### config.mk
export PLATFORM = ihp-sg13g2
export DESIGN_NAME = decoder_38
export DESIGN_NICKNAME = d
export VERILOG_FILES = /design/src/rtl/decoder_38.sv
export SDC_FILE = /design/constraint.sdc
export NUM_CORES = 1
export LEC_CHECK = 0
export BUFFER_PORTS_ARGS = -buffer_cell sg13g2_buf_2
export CAP_MARGIN = 5
export CORE_AREA = 17 17 80 83
export DETAILED_ROUTE_END_ITERATION = 10
export DIE_AREA = 0 0 97 100
export GPL_TIMING_DRIVEN = 0
export MAX_ROUTING_LAYER = Metal4
export SKIP_LAST_GASP = 1
export SLEW_MARGIN = 20
export SYNTH_ARGS = -nofsm -noshare
export SYNTH_HDL_FRONTEND = slang
export SYNTH_SLANG_ARGS = --single-unit
### constraint.sdc
create_clock -name clk_i -period 1.4 [get_ports clk_i]
set_clock_uncertainty 0.05 [all_clocks]
set_input_delay 0.14 -clock clk_i [delete_from_list [all_inputs] [get_ports clk_i]]
set_output_delay 0.14 -clock clk_i [all_outputs]
set_load 0.05 [all_outputs]
### src/rtl/decoder_38.sv
// decoder_38: registered 3-to-8 line decoder with a 74HC138-style
// three-input enable group. Output polarity is selectable: one-cold
// (selected bit low) or one-hot (selected bit high). A single register
// stage gives one clock of latency and glitch-free outputs.
module decoder_38 #(
  parameter bit         ACTIVE_LOW = 1'b1,
  parameter logic [2:0] EN_PATTERN = 3'b100
) (
  input  logic       clk_i,
  input  logic       rst_n_i,
  input  logic [2:0] data_i,
  input  logic [2:0] en_i,
  output logic [7:0] data_o,
  output logic       valid_o
);

  // Pattern driven while disabled or in reset: no line is selected.
  localparam logic [7:0] INACTIVE = ACTIVE_LOW ? 8'hFF : 8'h00;

  logic [7:0] one_hot;
  logic [7:0] data_d;
  logic [7:0] data_q;
  logic       valid_d;
  logic       valid_q;

  // Decode the select code and apply enable and output polarity.
  always_comb begin
    one_hot = 8'b0000_0001 << data_i;
    valid_d = (en_i == EN_PATTERN);
    data_d  = INACTIVE;
    if (valid_d) begin
      data_d = ACTIVE_LOW ? ~one_hot : one_hot;
    end
  end

  // Output register; reset forces the inactive pattern immediately.
  always_ff @(posedge clk_i or negedge rst_n_i) begin
    if (!rst_n_i) begin
      data_q  <= INACTIVE;
      valid_q <= 1'b0;
    end else begin
      data_q  <= data_d;
      valid_q <= valid_d;
    end
  end

  assign data_o  = data_q;
  assign valid_o = valid_q;

endmodule

==> results of run 1 <==
==> state kept, by name, summed over array words and instances, names as in the netlist <==
register  count
valid_o       1
data_o        8
==> synth_stat cells <==
cell type  count  share of area (%)
or2_1          1                1.4
nand2_1        2                2.2
nor3_1         6                8.2
inv_1          9                7.4
buf_4          1                2.2
nor2_1         1                1.1
nand2b_1       3                4.1
dfrbpq_1       9                 67
nor4_2         2                6.6
==> final timing paths <==
check | endpoint | slack [ps] | cells after the start | start
setup / recovery | data_o[4] | 710 | 2 | data_o[4]
hold / removal | valid_o | 90 | 1 | rst_n_i
max in group asynchronous | data_o[2] | 930 | 2 | rst_n_i
min in group clk_i | valid_o | 90 | 3 | en_i[2]
==> layer usage <==
metal   vias to the layer above  GRT usage [%]  share of wire (%)  routed length (um)
Metal5                        -              -                  0                   0
Metal4                        0              0                  0                   0
Metal3                        0          3.114                 52                 578
Metal2                      108          5.061                 48                 524
Metal1                      154              -                  -                   -
==> stage by stage <==
| stage | power (uW) | hold WS, ps | cells | utilization, % | worst slack [ps] |
|---|---|---|---|---|---|
| after floorplan | 370.8 | 147.5 | 34 | - | 791.1 |
| after detailed placement | 387.4 | 255.5 | 52 | 21.73 | 562.6 |
| after CTS | 481.8 | 85.88 | 56 | 22.60 | 699.7 |
| final | 479.0 | 89.61 | 56 | 22.60 | 710.6 |
| after global placement | 385.5 | 254.0 | 50 | 21.35 | 703.9 |
| after global routing | 495.4 | 75.78 | 56 | 22.60 | 656.6 |
==> power by group <==
group	switching, uW	total (uW)	internal (uW)
combinational	19.5	31.7	12.2
clock	52.5	97.2	44.6
sequential	0.381	350	350
==> area by class of cell <==
type | count | area, um2
Buffer | 1 | 14.52
Timing Repair Buffer | 18 | 159.7
Fill cell | 279 | 2921
Clock inverter | 1 | 5.443
Sequential cell | 9 | 440.9
Inverter | 9 | 48.99
Multi-Input combinational cell | 15 | 156.0
Clock buffer | 3 | 27.22
==> cell families after synthesis <==
family / after synthesis / synth area share (%)
and+or+nand+nor: 15 / 23.63
buffers and inverters: 10 / 9.615
DFF: 9 / 66.76
==> results_dict.tcl, run 1 <==
set metrics [dict create \
    drc 0 \
    clock.fmax_ghz 1.451 \
    grt_pass1_wl_um 1800 \
    track_usage_pct 2.771 \
    cts.path.max_buffers 2 \
    drv_fanout 0 \
    syn_nets 42 \
    antenna_left 0 \
    dr.first_iter.drc_count 32 \
    grt_pass1_vias 302 \
    grt_overflow 0 \
    final_cell_mix "19 x buf_2, 10 x inv_1, 9 x dfrbpq_1" \
    max-slew-margin-rel_pct 91.56 \
    numClockSinks 9 \
    port-buffer-count 16 \
    critPathMaxFanout 1 \
    fin_area_um2 852.8 \
    worstMarginPinSlew_ps 211.6 \
    hold_violations 0 \
    grt_max_degree 9 \
    tritoncts "done" \
    powerDensity_nw_per_um2 561.7 \
    end_kind "output port" \
    syn_area_per_cell_um2 19.42 \
    rows 16 \
    dpl.hpwl_um 912.9 \
    vdd_drop_max_v 0.001039 \
    dr.pass1.iters 2 \
    path_cells "inv_1, buf_2" \
    clk_pin_slew_ps 50 \
    antenna_found_initial 0 \
    vias 262 \
    critPathSlowestCell "dfrbpq_1" \
    antennaDiodeCount 0 \
    p_leak_uw 0.1822 \
    post_drt_wl_per_cell_um 19.70 \
    start_kind "flip-flop" \
    nNetsFinal 65 \
    postCtsSetupRepairBufs 0 \
    netlist_area_um2 660.4 \
    hold_path_class "in -> async" \
    required_ps 1210 \
    path_buf_inv 2 \
    period_minus_slack_ps 689.4 \
    drt-total-wl_um 1103 \
    die_w_um 97 \
    cts-root-buf "buf_2" \
    crit_type "reg -> out" \
    yosys_warnings 1 \
    crit_family "flip-flops" \
    cp_data_arrival_time_ps 500 \
    report.final.setup_viol 0 \
    numCtsBuffers 3 \
    coreArea_um2 3774 \
    ys_ff_latch 9 \
    drive_gt1_share_pct 39.29 \
    status "finished clean" \
    period_share_pct 49.24 \
    dieArea_um2 9700 \
    cap_violations 0 \
    slew_viol_final 0 \
    avgViaCountPerCell 4.679 \
    area_growth_pct 29.12 \
    yosysSeqAreaShare_pct 66.76 \
    synth_cells 34 \
    die_h_um 100 \
    h-tree-depth 1 \
    cts_resized 0 \
    yosysUniqueCellTypes 9 \
    rsz0062_at_grt "no" \
    gp_congestion 0.5839 \
    layout_commonest_cell "buf_2" \
    tns_ps 0 \
    initial_core_util_pct 17.50 \
    crit_path_max_incr_delay_ps 180 \
    holdBufCountCts 0 \
    ios 17 \
    placed_cell_area_um2 820.1 \
    tap_cells 0 \
]
Note: power is estimated with default switching activity, not from simulation.
==> run 2, diff against run 1 <==
- ABC_AREA: unset -> 1
- clock period: 1.4 -> 0.8 ns (I/O delays scaled with it)
==> results_dict.tcl, run 2 <==
set metrics [dict create \
    status "finished clean" \
    synth_cells 35 \
    antenna_left 0 \
    synth_compound_area_share_pct 0 \
    nNetsFinal 65 \
    die_h_um 100 \
    period_share_pct 78.54 \
    yosys_warnings 1 \
    yosysUniqueCellTypes 8 \
    hold_path_class "in -> async" \
    numClockSinks 9 \
    yosysSeqAreaShare_pct 69.03 \
    dieArea_um2 9700 \
    clk_pin_slew_ps 50 \
    antennaDiodeCount 0 \
    track_usage_pct 2.709 \
    route.metal3.wl_um 529 \
    antenna_found_initial 0 \
    yosysTopAreaCell "dfrbpq_1" \
    gp_congestion 0.6302 \
    synth_xor_area_share_pct 0 \
    cp_data_arrival_time_ps 500 \
    holdBufCountCts 0 \
    path_buf_inv 2 \
    rsz0062_at_grt "no" \
    synth_comb_area_leader "simple AND/OR/NAND/NOR gates" \
    power_uw 832.2 \
    tap_cells 0 \
    p_leak_uw 0.1836 \
    synthTopCellsByCount "10 x inv_1, 10 x nor2b_1, 9 x dfrbpq_1, 2 x nand3_1" \
    grt_max_degree 9 \
    cap_violations 0 \
    synth_simple_gate_area_share_pct 22.44 \
    port-buffer-count 16 \
    drv_fanout 0 \
    cts-root-buf "buf_2" \
    ios 17 \
    coreArea_um2 3774 \
    required_ps 670 \
    ys_ff_latch 9 \
    vdd_drop_max_v 0.001651 \
    tritoncts "done" \
    die_w_um 97 \
    path_depth 2 \
    grt_overflow 0 \
    crit_family "flip-flops" \
    drt-total-wl_um 1087 \
    period_minus_slack_ps 628.3 \
    wl_metal4_um 0 \
    final_cell_mix "19 x buf_2, 11 x inv_1, 10 x nor2b_1" \
    dr.pass1.iters 2 \
    drive_gt1_share_pct 35.71 \
    largest_reg_flops 8 \
    end_kind "output port" \
    tns_ps 0 \
    critPathMaxFanout 1 \
    initial_core_util_pct 16.92 \
    start_kind "flip-flop" \
    powerDensity_nw_per_um2 1010 \
    max-slew-margin-rel_pct 91.66 \
    cts_resized 0 \
    syn_nets 43 \
    dr.first_iter.drc_count 14 \
    synth_top_area_share_pct 69.03 \
    hold_violations 0 \
    report.final.setup_viol 0 \
    synthTopCellsByArea "dfrbpq_1 69%, nor2b_1 14%, inv_1 8.5%" \
    rows 16 \
    grt_pass1_vias 309 \
    syn_area_per_cell_um2 18.25 \
    crit_path_max_incr_delay_ps 180 \
    holdWs_ps 39.25 \
    vias 240 \
    grt_pass1_wl_um 1814 \
    metal2Wirelength_um 557 \
    netlist_area_um2 638.7 \
    drc 0 \
    clock.fmax_ghz 1.592 \
    path_cells "inv_1, buf_2" \
    crit_type "reg -> out" \
    cts.path.max_buffers 2 \
    muxShareOfSynthArea_pct 0 \
    layout_commonest_cell "buf_2" \
    dpl.hpwl_um 895.8 \
    h-tree-depth 1 \
    numCtsBuffers 3 \
    post_drt_wl_per_cell_um 19.41 \
    slew_viol_final 0 \
    ys.flop_type "dfrbpq_1" \
    avgViaCountPerCell 4.286 \
    postCtsSetupRepairBufs 0 \
    worstMarginPinSlew_ps 209.2 \
    area_growth_pct 28.98 \
    critPathSlowestCell "dfrbpq_1" \
]
[run 2: where the power goes]
part / switching, uW / total, uW / internal (uW)
sequential: 0.751 / 613 / 612
combinational: 28.4 / 53.8 / 25.4
clock: 87.2 / 165 / 77.9
[run 2: cells by family (layout without fill, tap and decap cells)]
kind of cell	Yosys count	count (layout)
and+or+nand+nor	16	16
buffers and inverters	10	31
DFF	9	9
[run 2: per-stage QoR]
step / setup slack, ps / instances / cell area, um2 / util, %
floorplan: 304.6 / 35 / 638.7 / -
global placement: 163.8 / 51 / 783.8 / 20.77
detailed placement: 135.5 / 52 / 791.1 / 20.96
CTS: 162.0 / 56 / 823.7 / 21.83
global route: 126.1 / 56 / 823.7 / 21.83
finish: 171.7 / 56 / 823.7 / 21.83
[run 2: routing by layer]
metal / track usage [%] / vias to the layer above / part of all wire, %
Metal1: - / 147 / -
Metal5: - / - / 0
Metal2: 5.115 / 93 / 51
Metal3: 2.924 / 0 / 49
Metal4: 0 / 0 / 0
[run 2: path summary, 6_finish.rpt]
check	startpoint	to	slack, ps
hold / removal	rst_n_i	data_o[7]	40
max in group asynchronous	rst_n_i	data_o[2]	390
min in group clk_i	en_i[2]	valid_o	40
setup / recovery	data_o[7]	data_o[7]	170
[run 2: cell type report]
cell class | instances | area, um2
inverter | 10 | 54.43
multi-input combinational | 16 | 143.3
timing repair buffer | 17 | 152.4
fill | 279 | 2950
sequential | 9 | 440.9
clock inverter | 1 | 5.443
clock buffer | 3 | 27.22
